## src/rtl/uart_pkg.sv

```systemverilog
// Shared types and constants for the UART command controller.
// Parser states, error codes and the checksum helper.
package uart_pkg;

  typedef enum logic [1:0] {
    IDLE,
    ADDR,
    DATA,
    CHK
  } state_t;

  localparam logic [1:0] ERR_NONE  = 2'b00;
  localparam logic [1:0] ERR_CHK   = 2'b01;
  localparam logic [1:0] ERR_RANGE = 2'b10;
  localparam logic [1:0] ERR_TMO   = 2'b11;

  localparam logic [7:0] SYNC_DEF = 8'hA5;

  function automatic logic [7:0] chk_sum(
    input logic [7:0] a,
    input logic [7:0] d
  );
    return a + d;
  endfunction

endpackage

```

## src/rtl/uart_reg_bank.sv

```systemverilog
// 16x8 configuration register bank.
// One synchronous write port, one asynchronous read port.
module uart_reg_bank (
  input  logic       clk,
  input  logic       rst_n,
  input  logic       i_we,
  input  logic [3:0] i_waddr,
  input  logic [7:0] i_wdata,
  input  logic [3:0] i_raddr,
  output logic [7:0] o_rdata
);

  logic [7:0] r_mem [16];

  always_ff @(posedge clk or negedge rst_n) begin
    if (!rst_n) begin
      for (int i = 0; i < 16; i++) begin
        r_mem[i] <= '0;
      end
    end else if (i_we) begin
      r_mem[i_waddr] <= i_wdata;
    end
  end

  assign o_rdata = r_mem[i_raddr];

endmodule

```

## src/rtl/uart_cmd_ctrl.sv

```systemverilog
// Frame parser behind the UART receiver: SYNC, ADDR, DATA, CHK.
// Validated frames commit to the register bank; bad ones report err_code.
module uart_cmd_ctrl
  import uart_pkg::*;
#(
  parameter int         CLK_FREQ      = 50000000,
  parameter int         UART_BPS      = 9600,
  parameter int         TIMEOUT_BYTES = 3,
  parameter logic [7:0] SYNC_BYTE     = SYNC_DEF
) (
  input  logic       clk,
  input  logic       rst_n,
  input  logic       rx_valid,
  input  logic [7:0] rx_data,
  input  logic [3:0] rd_addr,
  output logic [7:0] rd_data,
  output logic       reg_wr_en,
  output logic [3:0] reg_wr_addr,
  output logic [7:0] reg_wr_data,
  output logic       frame_ok,
  output logic       frame_err,
  output logic [1:0] err_code,
  output logic       busy
);

  localparam int LIMIT = TIMEOUT_BYTES * 10 * (CLK_FREQ / UART_BPS);
  localparam int CW    = $clog2(LIMIT + 1);
  localparam logic [CW-1:0] LIM_M1 = CW'(LIMIT - 1);

  state_t      r_state;
  logic [7:0]  r_addr;
  logic [7:0]  r_data;
  logic [CW-1:0] r_cnt;
  logic        r_wr_en;
  logic [3:0]  r_wr_addr;
  logic [7:0]  r_wr_data;
  logic        r_ok;
  logic        r_err;
  logic [1:0]  r_code;

  logic w_chk_byte;
  logic w_bad_chk;
  logic w_bad_rng;
  logic w_commit;

  assign w_chk_byte = rx_valid && (r_state == CHK);
  assign w_bad_chk  = chk_sum(r_addr, r_data) != rx_data;
  assign w_bad_rng  = !w_bad_chk && (r_addr[7:4] != 4'h0);
  assign w_commit   = w_chk_byte && !w_bad_chk && !w_bad_rng;

  uart_reg_bank u_bank (
    .clk     (clk),
    .rst_n   (rst_n),
    .i_we    (w_commit),
    .i_waddr (r_addr[3:0]),
    .i_wdata (r_data),
    .i_raddr (rd_addr),
    .o_rdata (rd_data)
  );

  always_ff @(posedge clk or negedge rst_n) begin
    if (!rst_n) begin
      r_state   <= IDLE;
      r_addr    <= '0;
      r_data    <= '0;
      r_cnt     <= '0;
      r_wr_en   <= 1'b0;
      r_wr_addr <= '0;
      r_wr_data <= '0;
      r_ok      <= 1'b0;
      r_err     <= 1'b0;
      r_code    <= ERR_NONE;
    end else begin
      r_wr_en <= 1'b0;
      r_ok    <= 1'b0;
      r_err   <= 1'b0;
      // An arriving byte always beats an expiring timer.
      if (rx_valid || r_state == IDLE) begin
        r_cnt <= '0;
      end else if (r_cnt == LIM_M1) begin
        r_cnt   <= '0;
        r_state <= IDLE;
        r_err   <= 1'b1;
        r_code  <= ERR_TMO;
      end else begin
        r_cnt <= r_cnt + CW'(1);
      end
      if (rx_valid) begin
        unique case (r_state)
          IDLE: begin
            if (rx_data == SYNC_BYTE) r_state <= ADDR;
          end
          ADDR: begin
            r_addr  <= rx_data;
            r_state <= DATA;
          end
          DATA: begin
            r_data  <= rx_data;
            r_state <= CHK;
          end
          CHK: begin
            r_state <= IDLE;
            unique case (1'b1)
              w_bad_chk: begin
                r_err  <= 1'b1;
                r_code <= ERR_CHK;
              end
              w_bad_rng: begin
                r_err  <= 1'b1;
                r_code <= ERR_RANGE;
              end
              default: begin
                r_wr_en   <= 1'b1;
                r_ok      <= 1'b1;
                r_code    <= ERR_NONE;
                r_wr_addr <= r_addr[3:0];
                r_wr_data <= r_data;
              end
            endcase
          end
          default: r_state <= IDLE;
        endcase
      end
    end
  end

  assign reg_wr_en   = r_wr_en;
  assign reg_wr_addr = r_wr_addr;
  assign reg_wr_data = r_wr_data;
  assign frame_ok    = r_ok;
  assign frame_err   = r_err;
  assign err_code    = r_code;
  assign busy        = (r_state != IDLE);

endmodule

```

## config.mk

```make
export PLATFORM = ihp-sg13g2
export DESIGN_NAME = uart_cmd_ctrl
export DESIGN_NICKNAME = d
export VERILOG_FILES = /design/src/rtl/uart_pkg.sv /design/src/rtl/uart_reg_bank.sv /design/src/rtl/uart_cmd_ctrl.sv
export SDC_FILE = /design/constraint.sdc
export NUM_CORES = 1
export LEC_CHECK = 0
export BUFFER_PORTS_ARGS = -buffer_cell sg13g2_buf_2
export CAP_MARGIN = 20
export CELL_PAD_IN_SITES_DETAIL_PLACEMENT = 1
export CELL_PAD_IN_SITES_GLOBAL_PLACEMENT = 2
export CORE_MARGIN = 20
export CORE_UTILIZATION = 36
export CTS_BUF_LIST = sg13g2_buf_4
export CTS_CLUSTER_DIAMETER = 60
export CTS_CLUSTER_SIZE = 5
export DETAILED_ROUTE_END_ITERATION = 8
export PLACE_DENSITY_LB_ADDON = 0.1
export SLEW_MARGIN = 20
export SYNTH_ARGS = -nofsm -noshare
export SYNTH_HDL_FRONTEND = slang
export SYNTH_SLANG_ARGS = --single-unit
```

## constraint.sdc

```tcl
create_clock -name clk -period 2.36 [get_ports clk]
set_clock_uncertainty 0.15 [all_clocks]
set_input_delay 0.59 -clock clk [delete_from_list [all_inputs] [get_ports clk]]
set_output_delay 0.59 -clock clk [all_outputs]
set_load 0.1 [all_outputs]
```

## ihp-sg13g2_excerpts/config.mk

```make
# From ihp-sg13g2/config.mk (excerpt)
# The design's config.mk overrides what is set with ?=.
export DONT_USE_CELLS += \
sg13g2_lgcp_1 \
sg13g2_sighold \
sg13g2_slgcp_1 \
sg13g2_dfrbp_2
export CORE_MARGIN ?= 17.5
export PLACE_DENSITY ?= 0.65
export MIN_ROUTING_LAYER    ?= Metal2
export MAX_ROUTING_LAYER    ?= Metal5
```

## ihp-sg13g2_excerpts/tech.lef

```lef
# From ihp-sg13g2/lef/sg13g2_tech.lef (excerpt)
LAYER Metal1
  TYPE ROUTING ;
  DIRECTION HORIZONTAL ;
  PITCH 0.42 ;
  WIDTH 0.16 ;
END Metal1
LAYER Metal2
  TYPE ROUTING ;
  DIRECTION VERTICAL ;
  PITCH 0.48 ;
  WIDTH 0.20 ;
END Metal2
LAYER Metal3
  TYPE ROUTING ;
  DIRECTION HORIZONTAL ;
  PITCH 0.42 ;
  WIDTH 0.20 ;
END Metal3
LAYER Metal4
  TYPE ROUTING ;
  DIRECTION VERTICAL ;
  PITCH 0.48 ;
  WIDTH 0.20 ;
END Metal4
LAYER Metal5
  TYPE ROUTING ;
  DIRECTION HORIZONTAL ;
  PITCH 0.42 ;
  WIDTH 0.20 ;
END Metal5
# From ihp-sg13g2/lef/sg13g2_stdcell.lef (excerpt)
SITE CoreSite
  CLASS CORE ;
  SIZE 0.48 BY 3.78 ;
END CoreSite
```

## ihp-sg13g2_excerpts/setRC.tcl

```tcl
# From ihp-sg13g2/setRC.tcl (excerpt)
# kohm/um and pF/um, for estimates until the routed wires are extracted.
set_layer_rc -layer Metal2 -resistance 2.53519E-03 -capacitance 1.69121E-04
set_layer_rc -layer Metal3 -resistance 1.54329E-03 -capacitance 1.82832E-04
set_layer_rc -layer Metal4 -resistance 6.31424E-04 -capacitance 1.66454E-04
set_layer_rc -layer Metal5 -resistance 6.84051E-04 -capacitance 8.57431E-05
set_wire_rc -signal -resistance 2.07259E-03 -capacitance 1.73072E-04
set_wire_rc -clock -resistance 2.48603E-03 -capacitance 1.44812E-04
```

## ihp-sg13g2_excerpts/cells.lib

```liberty
/* Excerpt of the cell library that the flow read, with its values unchanged. It holds, for a
   selection of cell families, the type with the most instances after synthesis of the first run. It
   also covers part of the worst setup path after layout of the first run. Some of that path's arcs
   have their delay table, with only the index points near the path's slews and loads. Where several
   tables fit an arc's edges, the slowest sets its delay; tables that set no delay on this path are
   left out. Further tables are examples, with their first few index points only. Other cells,
   attributes and tables are omitted. */
/* ihp-sg13g2/lib/sg13g2_stdcell_typ_1p20V_25C.lib */
library (sg13g2_stdcell_typ_1p20V_25C) {
  delay_model : table_lookup;
  capacitive_load_unit (1,pf);
  leakage_power_unit : "1pW";
  time_unit : "1ns";
  voltage_unit : "1V";
  input_threshold_pct_fall : 50;
  input_threshold_pct_rise : 50;
  nom_temperature : 25;
  nom_voltage : 1.2;
  output_threshold_pct_fall : 50;
  output_threshold_pct_rise : 50;
  slew_lower_threshold_pct_fall : 20;
  slew_lower_threshold_pct_rise : 20;
  slew_upper_threshold_pct_fall : 80;
  slew_upper_threshold_pct_rise : 80;
  operating_conditions (sg13g2_stdcell_typ_1p20V_25C) {
    process : 1;
    temperature : 25;
    voltage : 1.2;
  }
  lu_table_template (TIMING_DELAY_7x7ds1) {
    variable_1 : input_net_transition;
    variable_2 : total_output_net_capacitance;
  }
  power_lut_template (passive_POWER_7x1ds1) {
    variable_1 : input_transition_time;
  }
  cell (sg13g2_buf_1) {
    area : 7.2576;
    cell_leakage_power : 110.317;
    pin (X) {
      direction : "output";
      function : "A";
    }
    pin (A) {
      direction : "input";
      capacitance : 0.00226339;
    }
  }
  cell (sg13g2_buf_16) {
    area : 45.36;
    pin (X) {
      direction : "output";
      function : "A";
      timing () {
        related_pin : "A";
        timing_sense : positive_unate;
        timing_type : combinational;
        cell_fall (TIMING_DELAY_7x7ds1) {
          index_1 ("0.0186, 0.0966, 0.174, 0.3294");
          index_2 ("0.001, 0.3744");
          values ( \
            "0.0631229, 0.12956", \
            "0.100157, 0.167888", \
            "0.124746, 0.194519", \
            "0.160312, 0.234926" \
          );
        }
      }
    }
    pin (A) {
      direction : "input";
      capacitance : 0.0170499;
    }
  }
  cell (sg13g2_buf_2) {
    area : 9.072;
    pin (X) {
      direction : "output";
      function : "A";
      timing () {
        related_pin : "A";
        timing_sense : positive_unate;
        timing_type : combinational;
        cell_rise (TIMING_DELAY_7x7ds1) {
          index_1 ("0.0186, 0.0966, 0.174");
          index_2 ("0.001, 0.0468");
          values ( \
            "0.0560683, 0.126202", \
            "0.0935084, 0.164723", \
            "0.117733, 0.190429" \
          );
        }
      }
    }
    pin (A) {
      direction : "input";
      capacitance : 0.00261926;
    }
  }
  cell (sg13g2_buf_4) {
    area : 14.5152;
    pin (X) {
      direction : "output";
      function : "A";
      timing () {
        related_pin : "A";
        timing_sense : positive_unate;
        timing_type : combinational;
        cell_rise (TIMING_DELAY_7x7ds1) {
          index_1 ("0.0186, 0.0966, 0.174");
          index_2 ("0.001, 0.0936");
          values ( \
            "0.0708627, 0.146472", \
            "0.112562, 0.189354", \
            "0.142069, 0.221334" \
          );
        }
      }
    }
    pin (A) {
      direction : "input";
      capacitance : 0.00370215;
    }
  }
  cell (sg13g2_dfrbpq_1) {
    area : 48.9888;
    cell_leakage_power : 510.516;
    pin (Q) {
      direction : "output";
      function : "IQ";
    }
    pin (CLK) {
      direction : "input";
      capacitance : 0.00276968;
      internal_power () {
        rise_power (passive_POWER_7x1ds1) {
          index_1 ("0.0186, 0.0966");
          values ( \
            "0.0110468, 0.0106605" \
          );
        }
      }
    }
    pin (D) {
      direction : "input";
      capacitance : 0.00141962;
    }
    pin (RESET_B) {
      direction : "input";
      capacitance : 0.00508666;
    }
    ff (IQ,IQN) {
      clear : "RESET_B'";
      clocked_on : "CLK";
      next_state : "D";
    }
  }
  cell (sg13g2_mux2_1) {
    area : 18.144;
    cell_leakage_power : 246.339;
    pin (X) {
      direction : "output";
      function : "(!S*A0)+(S*A1)";
    }
    pin (A0) {
      direction : "input";
      capacitance : 0.00278055;
    }
    pin (A1) {
      direction : "input";
      capacitance : 0.00288461;
    }
    pin (S) {
      direction : "input";
      capacitance : 0.00505031;
    }
  }
  cell (sg13g2_mux4_1) {
    area : 38.1024;
    pin (X) {
      direction : "output";
      function : "(A0*(!S0*!S1))+(A1*(S0*!S1))+(A2*(!S0*S1))+(A3*(S0*S1))";
      timing () {
        related_pin : "A3";
        timing_sense : positive_unate;
        timing_type : combinational;
        cell_fall (TIMING_DELAY_7x7ds1) {
          index_1 ("0.0186, 0.0966, 0.174");
          index_2 ("0.001, 0.0234");
          values ( \
            "0.171646, 0.252591", \
            "0.202228, 0.283032", \
            "0.227146, 0.308496" \
          );
        }
      }
      timing () {
        related_pin : "S0";
        timing_sense : negative_unate;
        timing_type : combinational;
        when : "(A2 * !A3 * S1)";
        cell_fall (TIMING_DELAY_7x7ds1) {
          index_1 ("0.0966, 0.174, 0.3294");
          index_2 ("0.001, 0.0234, 0.039");
          values ( \
            "0.234428, 0.315231, 0.355565", \
            "0.259685, 0.3404, 0.380296", \
            "0.296848, 0.377372, 0.417106" \
          );
        }
      }
    }
    pin (A0) {
      direction : "input";
      capacitance : 0.0027824;
    }
    pin (A1) {
      direction : "input";
      capacitance : 0.00275974;
    }
    pin (A2) {
      direction : "input";
      capacitance : 0.00278105;
    }
    pin (A3) {
      direction : "input";
      capacitance : 0.00284281;
    }
    pin (S0) {
      direction : "input";
      capacitance : 0.00824878;
    }
    pin (S1) {
      direction : "input";
      capacitance : 0.00501805;
    }
  }
  cell (sg13g2_nor2_1) {
    area : 7.2576;
    cell_leakage_power : 82.9235;
    pin (Y) {
      direction : "output";
      function : "!(A+B)";
    }
    pin (A) {
      direction : "input";
      capacitance : 0.00304068;
    }
    pin (B) {
      direction : "input";
      capacitance : 0.00291906;
    }
  }
}
```

== Use of the excerpt's cells after synthesis of the first run ==
Cells by type
  dfrbpq_1: number 180, area 8818.0 µm²
  mux2_1: number 154, area 2794.2 µm²
  mux4_1: number 40, area 1524.1 µm²
  nor2_1: number 37, area 268.5 µm²
  buf_1: number 36, area 261.3 µm²
  buf_2: number 28, area 254.0 µm²
  buf_4: number 9, area 130.6 µm²
  other types (26): number 185, area 2032.1 µm²
  total: number 669, area 16082.8 µm²

== Slew, load and delay along the final worst setup path of the first run ==
With extracted wires. A load is pins plus wire; the timer also models wire resistance, so a delay can differ from the table's value at that load.
Start of the path
  path type: input to output
  input arrival: 0.5900 ns
Arc by arc
  buf_4: timing arc A to X, transitions rise to rise, input wire delay 0.0001 ns, input transition 0.0002 ns, load capacitance 0.0816 pF, arc delay 0.1256 ns
  buf_2: timing arc A to X, transitions rise to rise, input wire delay 0.0003 ns, input transition 0.0954 ns, load capacitance 0.0439 pF, arc delay 0.1592 ns
  mux4_1: timing arc S0 to X, transitions rise to fall, input wire delay 0.0002 ns, input transition 0.0986 ns, load capacitance 0.0074 pF, arc delay 0.2582 ns
  mux4_1: timing arc A3 to X, transitions fall to fall, input wire delay 0.0001 ns, input transition 0.0503 ns, load capacitance 0.0210 pF, arc delay 0.2562 ns
  buf_16: timing arc A to X, transitions fall to fall, input wire delay 0.0003 ns, input transition 0.1017 ns, load capacitance 0.1037 pF, arc delay 0.1194 ns
At the end point
  arrival: 1.5117 ns
  required time: 1.6200 ns
  slack: 0.1083 ns

==> results of run 1 <==
-- Yosys cell counts --
cell type and number:
mux2_1 154, a221oi_1 2, nor2b_1 1, a21o_2 1, nor2_2 1, xor2_1 13, nor2_1 37, nand4_1 20
a21o_1 3, or2_1 6, or4_1 1, nor4_2 1, o21ai_1 14, and2_1 5, buf_4 9, and3_1 7
and4_1 5, nand2b_1 6, nand3_1 7, inv_1 12, buf_2 28, xnor2_1 23, a22oi_1 2, nand2_1 22
and3_2 1, or3_1 1, buf_8 6, mux4_1 40, dfrbpq_1 180, nor3_1 10, nor4_1 4, buf_1 36
a21oi_1 11
-- metal layers --
layer | global-route usage, % | vias to the layer above | wire length [um]
Metal1 | - | 2814 | -
Metal2 | 16.63 | 2677 | 17190
Metal3 | 11.25 | 26 | 14520
Metal4 | 0 | 0 | 106
Metal5 | 0 | - | 0
-- state kept, by name, indices dropped and copies added, names as in the netlist --
| name | count |
|---|---|
| r_data | 8 |
| r_state | 2 |
| reg_wr_data | 8 |
| r_cnt | 18 |
| reg_wr_addr | 4 |
| err_code | 2 |
| frame_ok | 1 |
| u_bank.r_mem | 128 |
| r_addr | 8 |
| frame_err | 1 |
-- layout make-up --
type / count / area, um^2
multi-input cells: 398 / 6412
fillers: 2741 / 26140
clock inverters: 12 / 65.32
repair buffers: 144 / 1695
clock buffers: 49 / 711.2
flip-flops and latches: 180 / 8818
inverters: 12 / 65.32
-- worst min-delay path by stage --
stage | startpoint | end
floorplan | r_cnt[0]$_DFF_PN0_ | r_cnt[0]$_DFF_PN0_
global placement | err_code[0]$_DFF_PN0_ | err_code[0]$_DFF_PN0_
detailed placement | u_bank.r_mem[59]$_DFFE_PN0P_ | u_bank.r_mem[59]$_DFFE_PN0P_
CTS | u_bank.r_mem[98]$_DFFE_PN0P_ | u_bank.r_mem[98]$_DFFE_PN0P_
global route | u_bank.r_mem[110]$_DFFE_PN0P_ | u_bank.r_mem[110]$_DFFE_PN0P_
finish | u_bank.r_mem[33]$_DFFE_PN0P_ | u_bank.r_mem[33]$_DFFE_PN0P_
-- per-stage QoR --
stage               area (um^2)  hold WS [ns]
finish                    17770        0.1707
global route              17770        0.1792
CTS                       17760        0.1740
detailed placement        16980        0.1593
global placement          16980        0.1482
floorplan                 16110        0.1309
-- what timing repair did --
action,in CTS,in global routing
endpoints found under the setup margin,0,1
gates resized for setup,0,1
hold buffers,0,0
-- cells by family after synthesis --
| kind of cell | share of synthesized area [%] |
|---|---|
| AO/OA/AOI/OAI | 2.053 |
| XOR/XNOR | 3.249 |
| buffers and inverters | 5.302 |
| flip-flops | 54.83 |
| multiplexers | 26.85 |
| AND/OR/NAND/NOR | 7.717 |
-- worst register-to-register path: stages (launching register included) --
cell and delay [ns]:
dfrbpq_1 0.25, a21o_2 0.17, a221oi_1 0.23, nor2_2 0.10, o21ai_1 0.12, xnor2_1 0.11
nor4_2 0.15, buf_2 0.17, buf_1 0.13, and3_1 0.17, buf_4 0.14, mux2_1 0.16
-- power groups by stage --
| stage | sequential, mW | clock, mW | combinational (mW) |
|---|---|---|---|
| finish | 4.54 | 1.54 | 1.54 |
| global route | 4.56 | 1.71 | 1.69 |
| CTS | 4.54 | 1.58 | 1.55 |
| detailed placement | 4.60 | 0 | 1.55 |
| global placement | 4.60 | 0 | 1.52 |
| floorplan | 4.52 | 0 | 1.28 |
==> flow_metrics.py, run 1 <==
metrics = {
    "power_and_ir_drop": {
        "clkPwrFrac_pct": 20.2,
        "peakVddDrop_uv": 5443,
        "power_density_mw_per_mm2": 428.4,
        "swShare_pct": 24.85,
        "finalPower_mw": 7.612,
        "power.switching_mw": 1.892,
        "intPower_mw": 5.718,
        "leakage_nw": 1692,
        "p_seq_share_pct": 59.6,
        "pwr-share-comb_pct": 20.2,
    },
    "sta": {
        "min_period_over_period_pct": 95.41,
        "drv_slew": 0,
        "fin_ws_ns": 0.1083,
        "drv_fanout": 1,
        "tightest_slew_ns": 0.4112,
        "hold_viol": 0,
        "rsz0062_at_grt": "no",
        "period_minus_slack_ns": 2.252,
        "setup_tns_ns": 0,
        "slew_headroom_pct": 83.60,
        "clock.fmax_ghz": 0.4441,
        "finalSetupViolations": 0,
    },
    "critical_path": {
        "cpPeakStageDelay_ns": 0.26,
        "start_kind": "primary input",
        "r2r_slack_ns": 0.19,
        "crit_buf_inv": 3,
        "r2r_cells": 11,
        "path_delay_family": "multiplexers",
        "critPathSlowestCell": "mux4_1",
        "crit_path_start": "rd_addr[2]",
        "endpoint_kind": "output pin",
        "worstSetupPathDepth": 5,
        "cp_max_fo": 8,
        "reg2reg_to": "reg_wr_addr[1]$_DFFE_PN0P_",
        "path_class": "primary input to output pin",
        "required_ns": 1.62,
        "path_cells": "buf_4, buf_2, mux4_1, mux4_1, buf_16",
        "r2r-start": "r_addr[0]$_DFFE_PN0P_",
        "critPathMostFrequentCell": "mux4_1",
        "crit_arrival_ns": 1.51,
        "worstSetupEndpoint": "rd_data[2]",
    },
    "routing": {
        "ant_nets": 0,
        "wl_per_cell_um": 40.02,
        "drt-total-wl_um": 31820,
        "drc": 0,
        "drt_iter0_drc": 200,
        "viasPerCell": 6.940,
        "vias": 5517,
        "drtPass1Iterations": 4,
    },
    "outcome": {
        "failed_checks": "fanout limit",
        "outcome": "complete, but fails checks",
    },
    "cts": {
        "clk_latency_ns": 0.39,
        "h-tree-depth": 5,
        "clk_pin_slew_ns": 0.05,
        "clock-root-buffer": "buf_4",
        "cts_made_buffers": 49,
        "clockBufferDepth": 3,
        "cts_tree": "built",
        "cts_setup_buffers": 0,
        "cts.sinks": 180,
    },
    "logic_synthesis": {
        "synthesis.area_mm2": 0.01608,
        "synth_warnings": 1,
        "synth.ff_latch_count": 180,
        "seq_area_frac_synth_pct": 54.83,
        "synth_top_cell_area_share_pct": 54.83,
        "synth_nets": 684,
        "synth.area.top_cells": "dfrbpq_1 55%, mux2_1 17%, mux4_1 9.5%, xnor2_1 2.1%, nor2_1 1.7%",
        "synth_top_area_cell": "dfrbpq_1",
        "syn_inst": 669,
        "postSynthAreaPerCell_um2": 24.04,
        "yosysUniqueCellTypes": 33,
    },
    "die": {
        "core-area_mm2": 0.04391,
        "die_h_um": 251.4,
        "ioPinCount": 41,
        "rows": 55,
        "die-area_mm2": 0.06318,
        "floorplan.initialDensity_pct": 36.63,
        "die_w_um": 251.4,
        "taps": 0,
    },
    "cells_and_area": {
        "drive_gt1_share_pct": 15.97,
        "mostFrequentLayoutCell": "dfrbpq_1",
        "final_net_count": 800,
        "final_cells": 795,
        "final_cell_mix": "180 x dfrbpq_1, 154 x mux2_1, 70 x buf_1, 61 x buf_4, 43 x buf_2",
        "syn_to_final_growth_pct": 10.47,
        "utilization_pct": 40.46,
        "antenna_cells": 0,
    },
    "placed_design": {
        "io_buffers": 40,
        "dpl_worst_slack_ns": -0.001219,
        "hpwl_um": 22510,
        "routabilityCongestion": 0.4829,
        "dp_cells": 734,
    },
    "hold_path": {
        "whs_path_depth": 1,
        "worstHoldPathType": "flip-flop to flip-flop",
    },
    "global_routing": {
        "grt_max_degree": 17,
        "grt_overflow_total": 0,
        "grt_use_total_pct": 6.835,
        "grt_pass1_vias": 6320,
        "antenna_found_initial": 0,
        "grt_pass1_wl_um": 48390,
    },
    "job": {
        "maxCapViolCount": 0,
    },
}
Power figures use the tool's default switching activity.
==> run 2: changes to the inputs <==
--- a/config.mk
+++ b/config.mk
@@ -19,4 +19,5 @@
 export SLEW_MARGIN = 20
 export SYNTH_ARGS = -nofsm -noshare
 export SYNTH_HDL_FRONTEND = slang
+export SYNTH_HIERARCHICAL = 1
 export SYNTH_SLANG_ARGS = --single-unit
==> run 2 against run 1 <==
The run still ends with fanout limit unresolved. Synthesized cell count is 1.8% lower. Largest cell class unchanged. Critical path depth grew 2. Worst hold slack worse by 0.00073 ns. Combinational power rose by 12%. Clock power about the same. Largest power group unchanged. Fmax decreased by 1.5%. Die area down 0.94%. First-iteration DRC count shrank 14%.
==> flow_metrics.py, run 2 <==
metrics = {
    "outcome": {
        "outcome": "complete, but fails checks",
        "failed_checks": "fanout limit",
    },
    "cells_and_area": {
        "final_net_count": 857,
        "final_cell_mix": "172 x dfrbpq_1, 133 x mux2_1, 97 x buf_1, 63 x buf_4, 44 x buf_2",
        "mostFrequentLayoutCell": "dfrbpq_1",
        "final_area_mm2": 0.01838,
        "reg_top3": "u_bank/r_mem x128, r_cnt x18",
        "antenna_cells": 0,
        "regMostFlops": "u_bank/r_mem",
        "syn_to_final_growth_pct": 15.55,
        "utilization_pct": 42.92,
        "drive_gt1_share_pct": 22.54,
        "final_cells": 852,
        "largest_reg_flops": 128,
    },
    "logic_synthesis": {
        "syn_inst": 657,
        "synth_top_area_cell": "dfrbpq_1",
        "synth_nets": 672,
        "synth_warnings": 4,
        "synthesis.area_mm2": 0.01590,
        "synth.ff_latch_count": 180,
        "seq_area_frac_synth_pct": 55.45,
        "synth_top_cell_area_share_pct": 55.45,
        "yosysUniqueCellTypes": 32,
        "yosysMostFrequentCell": "dfrbpq_1",
        "synth.area.top_cells": "dfrbpq_1 55%, mux2_1 15%, mux4_1 7.7%, mux2_2 3.0%, buf_8 1.8%",
        "synthFlopType": "dfrbpq_1",
        "synth_commonest_cells": "180 x dfrbpq_1, 133 x mux2_1, 38 x nor2_1, 32 x mux4_1",
        "postSynthAreaPerCell_um2": 24.21,
    },
    "routing": {
        "vias": 5659,
        "viasPerCell": 6.642,
        "wl_per_cell_um": 37.64,
        "drt_iter0_drc": 173,
        "drc": 0,
        "drt-total-wl_um": 32070,
        "drtPass1Iterations": 4,
        "ant_nets": 0,
    },
    "die": {
        "ioPinCount": 41,
        "die-area_mm2": 0.06259,
        "die_w_um": 250.2,
        "rows": 54,
        "taps": 0,
        "die_h_um": 250.2,
        "floorplan.initialDensity_pct": 37.14,
        "core-area_mm2": 0.04282,
    },
    "global_routing": {
        "antenna_found_initial": 0,
        "grt_max_degree": 17,
        "grt_pass1_vias": 6371,
        "grt_pass1_wl_um": 48460,
        "grt_overflow_total": 0,
        "grt_use_total_pct": 6.899,
    },
    "critical_path": {
        "cpPeakStageDelay_ns": 0.24,
        "start_kind": "primary input",
        "cp_max_fo": 8,
        "path_class": "primary input to output pin",
        "required_ns": 1.62,
        "r2r_slack_ns": 0.10,
        "endpoint_kind": "output pin",
        "critPathMostFrequentCell": "buf_16",
        "critPathSlowestCell": "mux4_1",
        "crit_arrival_ns": 1.55,
        "path_cells": "buf_4, buf_16, buf_2, mux4_1, a22oi_1, nand2_1, buf_16",
    },
    "power_and_ir_drop": {
        "finalPower_mw": 7.829,
        "peakVddDrop_uv": 8519,
        "power_density_mw_per_mm2": 426.0,
        "leakage_nw": 1589,
    },
    "placed_design": {
        "dpl_worst_slack_ns": -0.2549,
        "hpwl_um": 22950,
        "io_buffers": 40,
        "routabilityCongestion": 0.4883,
        "dpl_cell_area_mm2": 0.01734,
        "dp_cells": 773,
    },
    "cts": {
        "clk_latency_ns": 0.40,
        "cts_made_buffers": 49,
        "clock-root-buffer": "buf_4",
        "cts_tree": "built",
        "cts.sinks": 180,
        "clockBufferDepth": 3,
        "h-tree-depth": 5,
        "clk_pin_slew_ns": 0.04,
    },
    "sta": {
        "slew_headroom_pct": 84.40,
        "drv_fanout": 1,
        "fin_ws_ns": 0.07481,
        "drv_slew": 0,
        "finalSetupViolations": 0,
        "rsz0062_at_grt": "yes",
        "period_minus_slack_ns": 2.285,
        "setup_tns_ns": 0,
        "tightest_slew_ns": 0.3913,
        "hold_viol": 0,
        "timing.hold.ws_ns": 0.1699,
        "clock.fmax_ghz": 0.4376,
        "min_period_over_period_pct": 96.83,
    },
    "job": {
        "maxCapViolCount": 0,
    },
    "hold_path": {
        "worstHoldPathType": "flip-flop to flip-flop",
    },
}
[run 2: cell count changes after synthesis, moves of 5 or more]
| cell | change |
|---|---|
| buf_1 | -9 |
| and2_1 | +5 |
| buf_2 | -22 |
| mux2_1 | -21 |
| buf_8 | +6 |
| mux2_2 | +24 |
| nand4_1 | -16 |
| nand2_1 | +5 |
| mux4_1 | -8 |
| a22oi_1 | +15 |
| nand2b_1 | +5 |
[run 2: area by class of cell]
class | instances | area, um^2
Fill cell | 2675 | 24440
Sequential cell | 180 | 8833
Multi-Input combinational cell | 414 | 6436
Timing Repair Buffer | 188 | 2281
Clock buffer | 49 | 711.2
Clock inverter | 12 | 65.32
Inverter | 9 | 50.80
[run 2: kinds of logic after synthesis]
| family | synth area share [%] |
|---|---|
| AOI/OAI and AO/OA | 3.293 |
| xor gates and xnor gates | 2.921 |
| buffers and inverters | 4.484 |
| DFF | 55.45 |
| muxes | 25.85 |
| and+or+nand+nor | 7.998 |
[run 2: worst paths after layout]
check | from | to | cells past startpoint
max in group asynchronous | rst_n | u_bank/r_mem[13]$_DFFE_PN0P_ | 4
min in group asynchronous | rst_n | reg_wr_data[6]$_DFFE_PN0P_ | 1
min | u_bank/r_mem[107]$_DFFE_PN0P_ | u_bank/r_mem[107]$_DFFE_PN0P_ | 1
min reg2reg | u_bank/r_mem[107]$_DFFE_PN0P_ | u_bank/r_mem[107]$_DFFE_PN0P_ | 1
max | rd_addr[2] | rd_data[4] | 7
max reg2reg | r_data[0]$_DFFE_PN0P_ | u_bank/r_mem[97]$_DFFE_PN0P_ | 14
[run 2: critical path: cells and delay by family]
kind / cells / cell delay, ns
simple gates: 1 / 0.16
mux: 1 / 0.24
buf+inv: 4 / 0.44
compound gates: 1 / 0.11
[run 2: timing repair]
item	4_1_cts	5_1_grt
hold endpoints to repair	0	0
gates resized for setup	8	22
hold buffers	0	0
setup endpoints to repair	133	130
setup buffers	1	17
pin swaps	2	12
[run 2: per-layer routing]
| metal | vias to the layer above | global-route usage (%) | wire, um |
|---|---|---|---|
| Metal5 | - | 0 | 0 |
| Metal4 | 0 | 0 | 110 |
| Metal3 | 18 | 11.34 | 14710 |
| Metal2 | 2727 | 16.81 | 17250 |
| Metal1 | 2914 | - | - |
[run 2: power by group]
part / internal, mW / switching [mW] / total, mW
Sequential: 4.38 / 0.173 / 4.55
Combinational: 0.704 / 1.02 / 1.73
Clock: 0.776 / 0.775 / 1.55
Total: 5.86 / 1.97 / 7.83
